--- src/rtl/ppl_fetch_ctl_if.sv ---
// Fetch-stage bundle: fetch PC register link, redirect, instruction memory
// handshake and the decode-side instruction stream.
interface ppl_fetch_ctl_if;
    logic [31:0] pcF;
    logic [31:0] pcNext;
    logic        pcContinue;
    logic        redirect;
    logic [31:0] redirectPc;
    logic        imemReq;
    logic [31:0] imemAddr;
    logic        imemGnt;
    logic        imemRvalid;
    logic [31:0] imemRdata;
    logic        stallD;
    logic        validD;
    logic [31:0] instrD;
    logic [31:0] pcD;

    modport master (
        input  pcF, redirect, redirectPc, imemGnt, imemRvalid, imemRdata, stallD,
        output pcNext, pcContinue, imemReq, imemAddr, validD, instrD, pcD
    );

    modport slave (
        output pcF, redirect, redirectPc, imemGnt, imemRvalid, imemRdata, stallD,
        input  pcNext, pcContinue, imemReq, imemAddr, validD, instrD, pcD
    );
endinterface

--- src/rtl/ppl_fetch_ctl.sv ---
// Instruction-fetch controller: next-PC generation, imem request/grant/response
// handshake and a small instruction queue towards decode.
//
// state | meaning
// BOOT  | first cycle after reset, step PC from reset vector to 0
// IDLE  | no fetch outstanding, waiting for a free queue slot
// REQ   | request presented, PC held until grant
// WAIT  | granted, waiting for the response
// DROP  | granted fetch was redirected away, swallow its response
module ppl_fetch_ctl #(
    parameter int          QDEPTH = 2,
    parameter logic [31:0] NOP    = 32'h00000000
) (
    input  logic clk,
    input  logic reset,
    ppl_fetch_ctl_if.master bus
);
    localparam int PW = (QDEPTH > 2) ? 2 : 1;
    localparam int CW = PW + 1;

    typedef enum logic [2:0] {BOOT, IDLE, REQ, WAIT, DROP} state_t;

    state_t        state_q, state_d;
    logic [CW-1:0] count_q, count_d;
    logic [PW-1:0] wr_ptr_q, wr_ptr_d;
    logic [PW-1:0] rd_ptr_q, rd_ptr_d;
    logic [31:0]   req_pc_q, req_pc_d;
    logic [31:0]   instr_mem_q [QDEPTH];
    logic [31:0]   pc_mem_q    [QDEPTH];

    logic        valid;
    logic        push;
    logic        pop;
    logic        pc_continue;
    logic        imem_req;
    logic [31:0] pc_next;

    assign valid = (count_q != '0);
    assign pop   = valid && !bus.stallD && !bus.redirect;

    always_comb begin
        state_d     = state_q;
        count_d     = count_q;
        wr_ptr_d    = wr_ptr_q;
        rd_ptr_d    = rd_ptr_q;
        req_pc_d    = req_pc_q;
        push        = 1'b0;
        pc_continue = 1'b0;
        imem_req    = 1'b0;
        pc_next     = bus.pcF + 32'd4;

        case (state_q)
            BOOT: begin
                pc_continue = 1'b1;
                state_d     = IDLE;
            end
            IDLE: begin
                if (int'(count_q) - int'(pop) < QDEPTH) state_d = REQ;
            end
            REQ: begin
                imem_req = 1'b1;
                if (bus.imemGnt) begin
                    pc_continue = 1'b1;
                    req_pc_d    = bus.pcF;
                    state_d     = WAIT;
                end
            end
            WAIT: begin
                if (bus.imemRvalid) begin
                    push = 1'b1;
                    // the slot this response lands in was reserved on entry to REQ
                    if (int'(count_q) + 1 - int'(pop) < QDEPTH) state_d = REQ;
                    else                                       state_d = IDLE;
                end
            end
            DROP: begin
                if (bus.imemRvalid) state_d = IDLE;
            end
            default: state_d = IDLE;
        endcase

        if (bus.redirect) begin
            pc_continue = 1'b1;
            pc_next     = bus.redirectPc;
            push        = 1'b0;
            count_d     = '0;
            wr_ptr_d    = '0;
            rd_ptr_d    = '0;
            case (state_q)
                REQ:     state_d = bus.imemGnt    ? DROP : IDLE;
                WAIT:    state_d = bus.imemRvalid ? IDLE : DROP;
                DROP:    state_d = bus.imemRvalid ? IDLE : DROP;
                default: state_d = IDLE;
            endcase
        end else begin
            if (push) wr_ptr_d = wr_ptr_q + PW'(1);
            if (pop)  rd_ptr_d = rd_ptr_q + PW'(1);
            count_d = count_q + CW'(push) - CW'(pop);
        end
    end

    always_ff @(posedge clk or negedge reset) begin
        if (!reset) begin
            state_q  <= BOOT;
            count_q  <= '0;
            wr_ptr_q <= '0;
            rd_ptr_q <= '0;
            req_pc_q <= '0;
            for (int i = 0; i < QDEPTH; i++) begin
                instr_mem_q[i] <= NOP;
                pc_mem_q[i]    <= '0;
            end
        end else begin
            state_q  <= state_d;
            count_q  <= count_d;
            wr_ptr_q <= wr_ptr_d;
            rd_ptr_q <= rd_ptr_d;
            req_pc_q <= req_pc_d;
            if (push) begin
                instr_mem_q[wr_ptr_q] <= bus.imemRdata;
                pc_mem_q[wr_ptr_q]    <= req_pc_q;
            end
        end
    end

    // BOOT is the reset state, so gate its PC load while reset is held
    assign bus.pcNext     = pc_next;
    assign bus.pcContinue = pc_continue & reset;
    assign bus.imemReq    = imem_req & reset;
    assign bus.imemAddr   = bus.pcF;
    assign bus.validD     = valid;
    assign bus.instrD     = valid ? instr_mem_q[rd_ptr_q] : NOP;
    assign bus.pcD        = valid ? pc_mem_q[rd_ptr_q] : 32'd0;
endmodule
--- src/flat_wrapper.sv ---
// flat-port wrapper written by rule: the top's interface ports become plain ports
module ppl_fetch_ctl_flat 
#(
    parameter int          QDEPTH = 2,
    parameter logic [31:0] NOP    = 32'h00000000
)
  (clk, reset, bus_pcF, bus_redirect, bus_redirectPc, bus_imemGnt, bus_imemRvalid, bus_imemRdata, bus_stallD, bus_pcNext, bus_pcContinue, bus_imemReq, bus_imemAddr, bus_validD, bus_instrD, bus_pcD);
  ppl_fetch_ctl_if bus_i ();
  input  logic clk;
  input  logic reset;
  input wire logic [$bits(bus_i.pcF)-1:0] bus_pcF;
  input wire logic [$bits(bus_i.redirect)-1:0] bus_redirect;
  input wire logic [$bits(bus_i.redirectPc)-1:0] bus_redirectPc;
  input wire logic [$bits(bus_i.imemGnt)-1:0] bus_imemGnt;
  input wire logic [$bits(bus_i.imemRvalid)-1:0] bus_imemRvalid;
  input wire logic [$bits(bus_i.imemRdata)-1:0] bus_imemRdata;
  input wire logic [$bits(bus_i.stallD)-1:0] bus_stallD;
  output wire logic [$bits(bus_i.pcNext)-1:0] bus_pcNext;
  output wire logic [$bits(bus_i.pcContinue)-1:0] bus_pcContinue;
  output wire logic [$bits(bus_i.imemReq)-1:0] bus_imemReq;
  output wire logic [$bits(bus_i.imemAddr)-1:0] bus_imemAddr;
  output wire logic [$bits(bus_i.validD)-1:0] bus_validD;
  output wire logic [$bits(bus_i.instrD)-1:0] bus_instrD;
  output wire logic [$bits(bus_i.pcD)-1:0] bus_pcD;
  assign bus_i.pcF = bus_pcF;
  assign bus_i.redirect = bus_redirect;
  assign bus_i.redirectPc = bus_redirectPc;
  assign bus_i.imemGnt = bus_imemGnt;
  assign bus_i.imemRvalid = bus_imemRvalid;
  assign bus_i.imemRdata = bus_imemRdata;
  assign bus_i.stallD = bus_stallD;
  assign bus_pcNext = bus_i.pcNext;
  assign bus_pcContinue = bus_i.pcContinue;
  assign bus_imemReq = bus_i.imemReq;
  assign bus_imemAddr = bus_i.imemAddr;
  assign bus_validD = bus_i.validD;
  assign bus_instrD = bus_i.instrD;
  assign bus_pcD = bus_i.pcD;
  ppl_fetch_ctl #(.QDEPTH(QDEPTH), .NOP(NOP)) u_core (.clk(clk), .reset(reset), .bus(bus_i));
endmodule
--- config.mk ---
export PLATFORM = asap7
export DESIGN_NAME = ppl_fetch_ctl_flat
export DESIGN_NICKNAME = d
export VERILOG_FILES = /design/src/rtl/ppl_fetch_ctl_if.sv /design/src/rtl/ppl_fetch_ctl.sv /design/src/flat_wrapper.sv
export SDC_FILE = /design/constraint.sdc
export NUM_CORES = 1
export LEC_CHECK = 0
export ABC_AREA = 1
export BUFFER_PORTS_ARGS = -buffer_cell BUFx2_ASAP7_75t_R
export CAP_MARGIN = 20
export CORE_MARGIN = 1
export CORE_UTILIZATION = 34
export CORNER = BC
export CTS_CLUSTER_DIAMETER = 10
export CTS_CLUSTER_SIZE = 14
export DETAILED_ROUTE_END_ITERATION = 7
export PLACE_DENSITY = 0.58
export SETUP_SLACK_MARGIN = 15.0
export SLEW_MARGIN = 40
export SYNTH_ARGS = -nofsm -noshare
export SYNTH_HDL_FRONTEND = slang
export SYNTH_SLANG_ARGS = --single-unit
--- constraint.sdc ---
# times in ps, capacitances in fF
create_clock -name clk -period 315 [get_ports clk]
set_clock_uncertainty 15 [all_clocks]
set_input_delay 78.75 -clock clk [delete_from_list [all_inputs] [get_ports clk]]
set_output_delay 78.75 -clock clk [all_outputs]
set_load 1 [all_outputs]
Yosys cells after proc, flatten, opt, wreduce, memory -nomap -nowiden. Cells that the tools add are included.

Flip-flop bits (word level): 167. Bits of input ports: 102. Output and inout bits: 131.

Add/subtract/negate cells: 8. $lt $le $gt $ge: 5. Eq/ne operators: 8. Multiplexer cells: 35. Bitwise logic cells: 4. Reduce and logical (&&, ||, !) cells: 12.

Operators by type and width (count): 32-bit 2-to-1 mux (10); 64-bit bitwise mux (2); 32-bit by 3-bit < comparator with 1-bit output, second input constant (2); 32-bit by 3-bit adder with 32-bit output, second input constant (1); 32-bit demux with 1-bit select (1); 32-bit by 2-bit subtractor with 32-bit output (1); 3-bit 2-to-1 mux (7); 3-bit one-hot mux with 4 select lines (1); 1-bit 2-to-1 mux (10); 3-bit inequality test, second input constant (3); 3-bit by 2-bit equality test with 1-bit output, second input constant (2); 3-bit one-hot mux with 2 select lines (1); 2-bit nonzero test (3); 2-bit greater-or-equal comparator, second input constant (2); 2-bit 2-to-1 mux (2); 1-bit inverter with 2-bit output (2); 4-bit AND reduction (1); 2-bit by 1-bit adder with 3-bit output, second input constant (1); 3-bit by 1-bit equality test with 1-bit output, second input constant (1); 3-bit equality test, second input constant (1); 1-bit logical AND (3); 3-bit zero test (1); 3-bit by 2-bit inequality test with 1-bit output, second input constant (1); 2-bit by 1-bit subtractor with 3-bit output (1); 9 further kinds (12).

Logic depth before layout (Yosys ltp). Gate-level depths: netlist (run 1).

Depth after elaboration: 9. Depth in mapped cells: 9. Depth with buffers taken out: 8.

Least setup slack after synthesis (run 1). Ideal clock, no wire load.

Path kind: input -> output. From: input port bus_redirect. To: output port bus_pcNext[1]. Arrival: 194.4 ps. Required time: 221.2 ps. Path slack: 26.9 ps. Cell stages on the path: 5. Buffers on the path: 3. Path through: BUFx3 INVx1 BUFx2 BUFx2 AO21x1.

Word-level cells in the longest chain between the ends: 1.

Ends and longest elaborated chain: from (decl) (line flat_wrapper.sv:12) `input wire logic [$bits(bus_i.redirect)-1:0] bus_redirect;`; 32-bit 2-to-1 mux (line ppl_fetch_ctl.sv:82) `if (bus.redirect) begin`; to (decl) (line flat_wrapper.sv:18) `output wire logic [$bits(bus_i.pcNext)-1:0] bus_pcNext;`.

No other way between the ends.

Worst setup path in the final report (run 1).
From: input port bus_pcF[2]. To: output port bus_pcNext[18].

Word-level cells in the longest chain between the ends: 2.

Ends and longest elaborated chain: from (decl) (line flat_wrapper.sv:11) `input wire logic [$bits(bus_i.pcF)-1:0] bus_pcF;`; 32-bit by 3-bit adder with 32-bit output (line ppl_fetch_ctl.sv:50) `pc_next = bus.pcF + 32'd4;`; 32-bit 2-to-1 mux (line ppl_fetch_ctl.sv:82).

No other way between the ends.

==> qor.yml, run 1 <==
placement:
  place_congestion: 0.558
  hpwl_um: 2520
  port_buffers: 232
  dpl.cell_count: 1686
pwr:
  p_leak_nw: 107
  switching_share_pct: 32.5
  p_int_mw: 2.39
  p_comb_share_pct: 39.5
  power_density_nw_per_um2: 18600
  p_sw_mw: 1.15
  pwr-share-clk_pct: 20.2
  pwr-share-seq_pct: 40.3
  total_power_mw: 3.54
  ir_drop_mv: 5.70
grt:
  grt_max_degree: 84
  grt_pass1_vias: 10200
  grt_use_total_pct: 8.18
  grt-ovfl-total: 0
  grt_pass1_wl_um: 5490
critical_path:
  crit_fanout: 5
  worstPathRequired_ps: 221
  rrSetupSlack_ps: 70
  startpoint_type: "primary input"
  path_class: "in -> out"
  cp.arrival_ps: 218
  path_cells: "BUFx12f > NAND2x2 > NOR2x2 > NAND2x2 > BUFx6f > NOR2x2 > XOR2x2 > AO21x1 > BUFx3"
  critical_path.max_stage_delay_ps: 26
  end_kind: "output pin"
  crit_slowest_cell: "XOR2x2"
clock_network:
  cts_buffer_depth: 2
  cts-root-buf: "BUFx4"
  clk_pin_slew_ps: 13
  clock_latency_ps: 65
  htreeDepth: 4
  cts.sinks: 167
  cts_tree: "done"
  numCtsBuffers: 17
drt:
  vias: 11000
  routedWlPerCell_um: 2.05
  first_pass_iters: 4
  drc: 0
  drtIter0Drc: 167
  avgViaCountPerCell: 6.31
  drtAntennaViolNets: 0
  drt-total-wl_um: 3560
synth:
  post-synth-top-count-cell: "INVx1"
  synth_ff_type: "DFFASRHQNx1"
  synthTopCellsByCount: "INVx1, NOR2x1, DFFASRHQNx1"
  synth_area_leader_cell: "DFFASRHQNx1"
  syn_avg_cell_area_um2: 0.130
  synth_area_um2: 150
  synth_async_sr_flop_share_pct: 100
  synth.area.top_cells: "DFFASRHQNx1, OA21x2, NOR2x1"
  syn_inst: 1156
  synth_seq_area_share_pct: 42.3
  ys_ff_latch: 167
  ys_types: 30
  yosysTopAreaCellShare_pct: 42.3
  ys_warn_count: 1
timing:
  finalHoldViolations: 0
  drv_slew: 0
  rsz0062_at_grt: "yes"
  worst_pin_slew_ps: 134
  timing.final.crit_share_pct: 99.0
  setup_viol: 0
  setup_tns_ps: 0
  maxSlewHeadroom_pct: 58.0
  min_period_ps: 312
  fmaxAchievable_ghz: 3.21
floorplanning:
  fp.dieArea_um2: 528
  start_util_pct: 34.4
  rows: 77
  ios: 233
  core_area_um2: 436
  die_h_um: 23.0
  die_x_um: 23.0
outcome:
  status: "complete, no violations"
finish:
  diodes: 0
  drive_gt1_share_pct: 42.6
  nets: 1674
  areaGrowthSynthToFinish_pct: 26.8
  fin_cells: 1737
  nFillCells: 2254
min_path:
  worstHoldPathType: "in -> async"
flow_run:
  cap_viol_max_count: 0
metal layers:
metal,global-route usage [%],wire length [um]
M7,0,0
M6,0,0
M5,1.70,61
M4,3.97,376
M3,15.8,1650
M2,18.8,1470
cell families (layout without fill, tap and decap cells):
kind of cell | count (synthesis) | in the layout | share of synthesized area, %
other | 1 | 167 | 0.0292
AND/OR/NAND/NOR | 335 | 335 | 20.2
buffers and inverters | 286 | 547 | 12.2
flip-flops | 167 | 167 | 42.3
AO/OA/AOI/OAI | 351 | 351 | 23.5
XOR/XNOR | 16 | 16 | 1.71
cell usage in the layout (no fill, tap or decap), types with 6 or more instances in the layout:
master	n
AND3x1	9
NOR2x1	174
XOR2x2	14
DFFASRHQNx1	167
NAND2x1	75
BUFx12f	9
INVx1	183
OAI21x1	13
AND2x2	23
AOI21x1	19
OA21x2	162
TIEHIx1	167
NAND2x2	28
AO21x2	62
BUFx10	17
BUFx2	138
NAND3x1	6
NOR2x2	12
BUFx3	141
AO21x1	90
BUFx6f	32
timing repair:
item,in CTS,in global routing
hold buffers,0,0
setup endpoints to repair,88,88
resized for setup,111,79
setup buffers,14,4
pin swaps,54,36
cloned,1,2
cell type report:
type                    instances  area, um2  area share, %
repair buffers                328       30.7           16.2
clock inverters                 8      0.991          0.522
clock buffers                  22       4.30           2.27
tie cells                     167       7.30           3.85
flip-flops and latches        167       63.3           33.3
well taps                     154       4.49           2.37
inverters                     189       8.38           4.42
multi-input cells             702       70.3           37.0
power by group through the flow:
stage,sequential (mW),clock (mW),combinational [mW]
after global routing,1.44,0.752,1.48
after CTS,1.43,0.729,1.37
final,1.42,0.715,1.40
after detailed placement,1.45,0,1.31
after global placement,1.45,0,1.30
after floorplan,1.42,0,1.11
through the flow:
stage	hold WS, ps	area (um2)	setup WS [ps]	util, %
detailed placement	32.3	176	-9.62	40.5
global placement	32.4	176	-9.09	40.5
finish	5.62	190	3.29	43.6
global route	1.20	190	-3.06	43.6
floorplan	31.2	157	26.9	-
CTS	1.74	188	1.81	43.1
state kept, by name, summed over array words and instances, names as in the netlist:
name,flops
u_core.count_q,2
u_core.instr_mem_q,64
u_core.pc_mem_q,64
u_core.rd_ptr_q,1
u_core.req_pc_q,32
u_core.state_q,3
u_core.wr_ptr_q,1
worst max-delay path, delay by kind of cell:
family	cells	cell delay [ps]
AND/OR/NAND/NOR	4	58
buffers and inverters	3	39
XOR/XNOR	1	26
AO/OA/AOI/OAI	1	13
worst paths after layout:
kind,start,end,depth (start not counted)
hold / removal,reset,u_core.req_pc_q[10],1
min in group clk,bus_pcF[13],u_core.req_pc_q[13],2
max in group asynchronous,reset,u_core.pc_mem_q[10],2
setup / recovery,bus_pcF[2],bus_pcNext[18],9
hold reg to reg,u_core.pc_mem_q[7],u_core.pc_mem_q[7],2
setup reg to reg,u_core.state_q[2],u_core.instr_mem_q[59],7
No activity file was read; power rests on OpenSTA's default activity.
==> run 2: changes to the inputs <==
ABC_AREA = default   (was 1)
GPL_ROUTABILITY_DRIVEN = 1   (was default)
PLACE_DENSITY = 0.59   (was 0.58)
==> run 2 against run 1 <==
  * The flow now finishes with violations (setup timing)
  * Utilization grew 3.1 points
  * Hold slack gained 8.0 ps
  * Wire length grew 2.7%
  * Non-clock buffer count grew 17
  * Global-route usage grew 0.64 points
  * Sequential power grew 14%
  * Critical path depth shrank 1
  * Synthesized cell count shrank 16%
  * Sequential share of layout area grew 0.47 points
  * Cell count shrank 9.9%
  * Combinational power grew 7%
  * Power grew 7.7%
  * Critical path type unchanged
  * Largest cell class unchanged
  * Highest routed layer unchanged
==> qor.yml, run 2 <==
pwr:
  power_density_nw_per_um2: 20400  # was 18600 nW/um2
  total_power_mw: 3.81  # was 3.54 mW
  pwr-share-seq_pct: 42.4  # was 40.3%
  p_leak_nw: 120  # was 107 nW
  switching_share_pct: 33.8  # was 32.5%
  p_comb_share_pct: 39.2  # was 39.5%
  ir_drop_mv: 5.77  # was 5.70 mV
  p_int_mw: 2.52  # was 2.39 mW
  pwr-share-clk_pct: 18.4  # was 20.2%
  p_sw_mw: 1.29  # was 1.15 mW
synth:
  synth_area_leader_cell: "DFFASRHQNx1"  # unchanged
  post-synth-top-count-cell: "DFFASRHQNx1"  # was INVx1
  synth_area_um2: 138  # was 150 um2
  synthTopCellsByCount: "DFFASRHQNx1, NAND2x1, AO21x1"  # was INVx1, NOR2x1, DFFASRHQNx1
  synth.area.top_cells: "DFFASRHQNx1, NAND2x1, AO21x1"  # was DFFASRHQNx1, OA21x2, NOR2x1
  synth_async_sr_flop_share_pct: 100  # unchanged
  synth_seq_area_share_pct: 45.8  # was 42.3%
  ys_ff_latch: 167  # unchanged
  ys_warn_count: 1  # unchanged
  synth_ff_type: "DFFASRHQNx1"  # unchanged
  ys_types: 34  # was 30
  syn_avg_cell_area_um2: 0.142  # was 0.130 um2
  yosysTopAreaCellShare_pct: 45.8  # was 42.3%
  syn_inst: 976  # was 1156
clock_network:
  cts-root-buf: "BUFx4"  # unchanged
  cts_tree: "done"  # unchanged
  cts_buffer_depth: 2  # unchanged
  ctsHoldBuffers: 0  # unchanged
  cts.sinks: 167  # unchanged
  numCtsBuffers: 17  # unchanged
  clock_latency_ps: 65  # about the same
  clk_pin_slew_ps: 16  # was 13 ps
  htreeDepth: 4  # unchanged
timing:
  drv_slew: 0  # unchanged
  setup_tns_ps: -56.0  # was 0 ps
  timing.final.crit_share_pct: 103  # was 99.0%
  min_period_ps: 323  # was 312 ps
  finalHoldViolations: 0  # unchanged
  fmaxAchievable_ghz: 3.09  # was 3.21 GHz
  setup_viol: 17  # was 0
  rsz0062_at_grt: "yes"  # unchanged
  worst_pin_slew_ps: 122  # was 134 ps
  layout_setup_ws_ps: -8.28  # was 3.29 ps
  maxSlewHeadroom_pct: 61.8  # was 58.0%
drt:
  routedWlPerCell_um: 2.33  # was 2.05 um
  dr_wl_m4_um: 436  # was 376 um
  drtAntennaViolNets: 0  # unchanged
  drc: 0  # unchanged
  vias: 10400  # was 11000
  avgViaCountPerCell: 6.66  # was 6.31
  first_pass_iters: 4  # unchanged
  drtIter0Drc: 214  # was 167
  wl_m2_um: 1440  # was 1470 um
  drt-total-wl_um: 3650  # was 3560 um
  wl_m3_um: 1700  # was 1650 um
floorplanning:
  die_x_um: 22.2  # was 23.0 um
  die_h_um: 22.2  # was 23.0 um
  fp.dieArea_um2: 491  # was 528 um2
  start_util_pct: 34.4  # about the same
  ios: 233  # unchanged
  core_area_um2: 401  # was 436 um2
  rows: 74  # was 77
critical_path:
  crit_slowest_cell: "AND4x1"  # was XOR2x2
  critical_path.max_stage_delay_ps: 26  # about the same
  crit_fanout: 6  # was 5
  end_kind: "output pin"  # unchanged
  worstPathRequired_ps: 221  # about the same
  cp.arrival_ps: 230  # was 218 ps
  path_cells: "BUFx12f > AND4x1 > AND3x4 > BUFx6f > AND4x1 > XOR2x2 > AO21x2 > BUFx3"  # was BUFx12f > NAND2x2 > NOR2x2 > NAND2x2 > BUFx6f > NOR2x2 > XOR2x2 > AO21x1 > BUFx3
  ff2ff_path_depth: 7  # unchanged
  startpoint_type: "primary input"  # unchanged
  path_common_cell: "AND4x1"
  path_class: "in -> out"  # unchanged
placement:
  dp_slack_ps: -18.6  # was -9.62 ps
  hpwl_um: 2370  # was 2520 um
  postPlaceCellArea_um2: 165  # was 176 um2
  place_congestion: 0.556  # was 0.558
  port_buffers: 232  # unchanged
min_path:
  whs_path_depth: 2
  worstHoldPathType: "in -> reg"  # was in -> async
finish:
  drive_gt1_share_pct: 49.5  # was 42.6%
  areaGrowthSynthToFinish_pct: 35.4  # was 26.8%
  diodes: 0  # unchanged
  design_area_um2: 187  # was 190 um2
  layout_common_cells: "DFFASRHQNx1, TIEHIx1, BUFx3, BUFx2, AO21x1"  # was INVx1, NOR2x1, DFFASRHQNx1, TIEHIx1, OA21x2
  reg_top3: "u_core.instr_mem_q (64), u_core.pc_mem_q (64), u_core.req_pc_q (32)"  # unchanged
  nets: 1507  # was 1674
  utilization_pct: 46.7  # was 43.6%
grt:
  grt_pass1_wl_um: 5380  # was 5490 um
  grt_pass1_vias: 9378  # was 10200
  grt-ovfl-total: 0  # unchanged
  grt_max_degree: 88  # was 84
  grt_use_total_pct: 8.82  # was 8.18%
outcome:
  status: "finished with violations"  # was complete, no violations
  violations: "setup timing"
flow_run:
  cap_viol_max_count: 0  # unchanged
-- run 2: changes by cell type in the layout (fill, tap and decap cells not counted), moves of 12 or more --
cell / before / now
NAND2x2: 28 / 43
BUFx3: 141 / 153
NOR2x2: 12 / 0
AO21x2: 62 / 30
OA21x2: 162 / 40
BUFx12f: 9 / 24
INVx1: 183 / 73
NOR2x1: 174 / 68
AOI21x1: 19 / 34
OA211x2: 0 / 69
AND2x2: 23 / 95
-- run 2: kinds of logic after synthesis --
family          Yosys count  share of synthesized area [%]
compound gates          276                           20.5
simple gates            327                           21.4
other cells               1                         0.0316
buf+inv                 176                           8.78
flops                   167                           45.8
xor+xnor                 29                           3.48
-- run 2: metal layers --
metal	part of all wire [%]	global-route usage [%]
M2	39	20.4
M3	47	16.8
M4	12	4.12
M5	2.1	2.02
M6	0	0
M7	0	0
-- run 2: layout make-up --
cell class / instances / area [um2]
Clock inverter: 13 / 2.62
Sequential cell: 167 / 63.3
Clock buffer: 18 / 3.54
Multi-Input combinational cell: 632 / 67.0
Tap cell: 148 / 4.32
Tie cell: 167 / 7.30
Timing Repair Buffer: 345 / 35.8
Fill cell: 2032 / 214
Inverter: 75 / 3.31
-- run 2: what timing repair did --
| action | CTS | global route |
|---|---|---|
| gates resized for setup | 206 | 46 |
| setup endpoints to repair | 87 | 87 |
| cloned | 15 | 8 |
| pin swaps | 108 | 31 |
| setup buffers | 15 | 8 |
-- run 2: final timing paths --
kind | endpoint | slack [ps] | start
hold reg to reg | u_core.pc_mem_q[43] | 25 | u_core.pc_mem_q[43]
setup reg to reg | u_core.instr_mem_q[22] | 74 | u_core.state_q[1]
max in group asynchronous | u_core.pc_mem_q[14] | 194 | reset
setup / recovery | bus_pcNext[30] | -8 | bus_pcF[5]
min in group asynchronous | u_core.instr_mem_q[61] | 22 | reset
hold / removal | u_core.req_pc_q[1] | 14 | bus_pcF[1]
-- run 2: critical path: cells and delay by family --
family	cells	cell delay, ps
AO/OA/AOI/OAI	1	15
XOR/XNOR	1	24
buffers and inverters	3	36
AND/OR/NAND/NOR	3	72
-- run 2: stage by stage --
stage	hold WS (ps)	cells
floorplan	23.4	1142
global placement	24.4	1487
detailed placement	24.8	1487
CTS	10.4	1548
global route	9.59	1565
finish	13.7	1565
-- run 2: power groups by stage --
stage          sequential (mW)  combinational (mW)  clock (mW)
2_1_floorplan             1.56                1.04           0
3_3_place_gp              1.61                1.24           0
3_5_place_dp              1.61                1.25           0
4_1_cts                   1.62                1.43       0.713
5_1_grt                   1.64                1.57       0.738
6_report                  1.62                1.50       0.700
==> run 3: changes to the inputs <==
clock period = 390 ps   (was 315 ps; I/O delays follow)
==> run 3 against run 2 <==
  * The run now ends clean
  * Wire length shrank 12%
  * Highest routed layer unchanged
  * Critical path depth fell by 1
  * Sequential share of layout area up 4.0 points
==> qor.yml, run 3 (synthesis gave the netlist of run 2 again) <==
timing:
  min_period_ps: 373
  finalHoldViolations: 0  # unchanged
  worst_pin_slew_ps: 171  # was 122 ps
  timing.final.crit_share_pct: 95.7
  drv_slew: 0  # unchanged
  fmaxAchievable_ghz: 2.68
  setup_tns_ps: 0  # was -56.0 ps
  setup_viol: 0  # was 17
  maxSlewHeadroom_pct: 46.6  # was 61.8%
  layout_setup_ws_ps: 16.9  # was -8.28 ps
  rsz0062_at_grt: "yes"  # unchanged
clock_network:
  numCtsBuffers: 17  # unchanged
  ctsHoldBuffers: 0  # unchanged
  cts.sinks: 167  # unchanged
  clock_latency_ps: 64  # was 65 ps
  cts_tree: "done"  # unchanged
  cts_buffer_depth: 2  # unchanged
  cts-root-buf: "BUFx4"  # unchanged
  htreeDepth: 4  # unchanged
  clk_pin_slew_ps: 13  # was 16 ps
floorplanning:
  die_x_um: 22.2  # unchanged
  rows: 74  # unchanged
  die_h_um: 22.2  # unchanged
  fp.dieArea_um2: 491  # unchanged
  ios: 233  # unchanged
  start_util_pct: 34.4  # unchanged
  core_area_um2: 401  # unchanged
placement:
  place_congestion: 0.554  # was 0.556
  postPlaceCellArea_um2: 161  # was 165 um2
  dpl.cell_count: 1453  # was 1487
  port_buffers: 232  # unchanged
  dp_slack_ps: 10.9  # was -18.6 ps
  hpwl_um: 2340  # was 2370 um
pwr:
  p_int_mw: 1.92  # was 2.52 mW
  switching_share_pct: 33.1  # was 33.8%
  pwr-share-clk_pct: 20.3  # was 18.4%
  p_leak_nw: 91.4  # was 120 nW
  p_sw_mw: 0.949  # was 1.29 mW
  p_comb_share_pct: 34.7  # was 39.2%
  pwr-share-seq_pct: 45.0  # was 42.4%
  power_density_nw_per_um2: 17100  # was 20400 nW/um2
  ir_drop_mv: 3.68  # was 5.77 mV
finish:
  nets: 1428  # was 1507
  drive_gt1_share_pct: 42.7  # was 49.5%
  reg_top3: "u_core.instr_mem_q (64), u_core.pc_mem_q (64), u_core.req_pc_q (32)"  # unchanged
  design_area_um2: 167  # was 187 um2
  layout_commonest_cell: "BUFx2"
  areaGrowthSynthToFinish_pct: 21.1  # was 35.4%
  fin_cells: 1486  # was 1565
  layout_common_cells: "BUFx2, DFFASRHQNx1, TIEHIx1, NAND2x1, AO21x1"  # was DFFASRHQNx1, TIEHIx1, BUFx3, BUFx2, AO21x1
  diodes: 0  # unchanged
grt:
  grt-ovfl-total: 0  # unchanged
  grt_pass1_wl_um: 4960  # was 5380 um
  grt_max_degree: 71  # was 88
  grt_use_total_pct: 8.05  # was 8.82%
  grt_pass1_vias: 9088  # was 9378
critical_path:
  worstPathRequired_ps: 278  # was 221 ps
  path_cells: "BUFx2 > AND4x1 > AND5x2 > AND5x1 > XOR2x1 > OA21x2 > BUFx2"  # was BUFx12f > AND4x1 > AND3x4 > BUFx6f > AND4x1 > XOR2x2 > AO21x2 > BUFx3
  cp.arrival_ps: 261  # was 230 ps
  startpoint_type: "primary input"  # unchanged
  path_buf_inv: 2  # was 3
  critPathTopFamily: "simple AND/OR/NAND/NOR gates"  # unchanged
  path_common_cell: "BUFx2"  # was AND4x1
  path_class: "in -> out"  # unchanged
  end_kind: "output pin"  # unchanged
  crit_fanout: 6  # unchanged
  critical_path.max_stage_delay_ps: 33  # was 26 ps
  crit_slowest_cell: "AND5x2"  # was AND4x1
drt:
  first_pass_iters: 4  # unchanged
  wl_m2_um: 1280  # was 1440 um
  wl_m3_um: 1470  # was 1700 um
  drtIter0Drc: 260  # was 214
  vias: 9977  # was 10400
  routedWlPerCell_um: 2.17  # was 2.33 um
  drt-total-wl_um: 3230  # was 3650 um
  avgViaCountPerCell: 6.71  # was 6.66
  drtAntennaViolNets: 0  # unchanged
  dr_wl_m4_um: 415  # was 436 um
  drc: 0  # unchanged
flow_run:
  cap_viol_max_count: 0  # unchanged
min_path:
  worstHoldPathType: "in -> async"  # was in -> reg
outcome:
  status: "complete, no violations"  # was finished with violations
[run 3: layout make-up]
cell class / count / area, um2
clock buffer: 20 / 4.07
clock inverter: 11 / 1.27
fill: 2046 / 234
inverter: 75 / 3.30
multi-input combinational: 632 / 63.2
sequential: 167 / 63.3
tap: 148 / 4.32
tie: 167 / 7.30
timing repair buffer: 266 / 20.7
[run 3: final timing paths]
path / start / endpoint / slack [ps] / cells past startpoint
max: bus_pcF[10] / bus_pcNext[25] / 17 / 7
min: reset / u_core.instr_mem_q[15] / 20 / 1
max reg2reg: u_core.state_q[0] / u_core.instr_mem_q[18] / 104 / 6
min reg2reg: u_core.pc_mem_q[48] / u_core.pc_mem_q[48] / 24 / 1
max in group asynchronous: reset / u_core.instr_mem_q[3] / 236 / 2
min in group clk: u_core.pc_mem_q[48] / u_core.pc_mem_q[48] / 24 / 1
[run 3: metrics by stage]
step | power, mW | util [%] | hold WS, ps
floorplan | 2.10 | - | 23.4
global placement | 2.29 | 40.2 | 24.5
detailed placement | 2.30 | 40.2 | 24.9
CTS | 2.88 | 41.7 | 16.3
global route | 2.97 | 41.7 | 14.9
finish | 2.87 | 41.7 | 19.6
[run 3: routing by layer]
metal / GRT usage (%) / up-vias / share of wire (%)
M3: 14.9 / 608 / 45
M6: 0 / 0 / 0
M1: - / 3717 / -
M7: 0 / - / 0
M5: 1.87 / 0 / 2.2
M4: 4.27 / 87 / 13
M2: 18.7 / 5565 / 40
[run 3: power by group through the flow]
stage / Combinational [mW] / Clock, mW / Sequential, mW
6_report: 0.995 / 0.582 / 1.29
5_1_grt: 1.05 / 0.612 / 1.31
4_1_cts: 0.999 / 0.593 / 1.29
3_5_place_dp: 0.994 / 0 / 1.30
3_3_place_gp: 0.988 / 0 / 1.30
2_1_floorplan: 0.840 / 0 / 1.26
[run 3: what timing repair did]
item	in CTS	in global routing
pin swaps	1	6
cloned	0	0
gates resized for setup	3	6
setup endpoints to repair	5	14
setup buffers	1	1
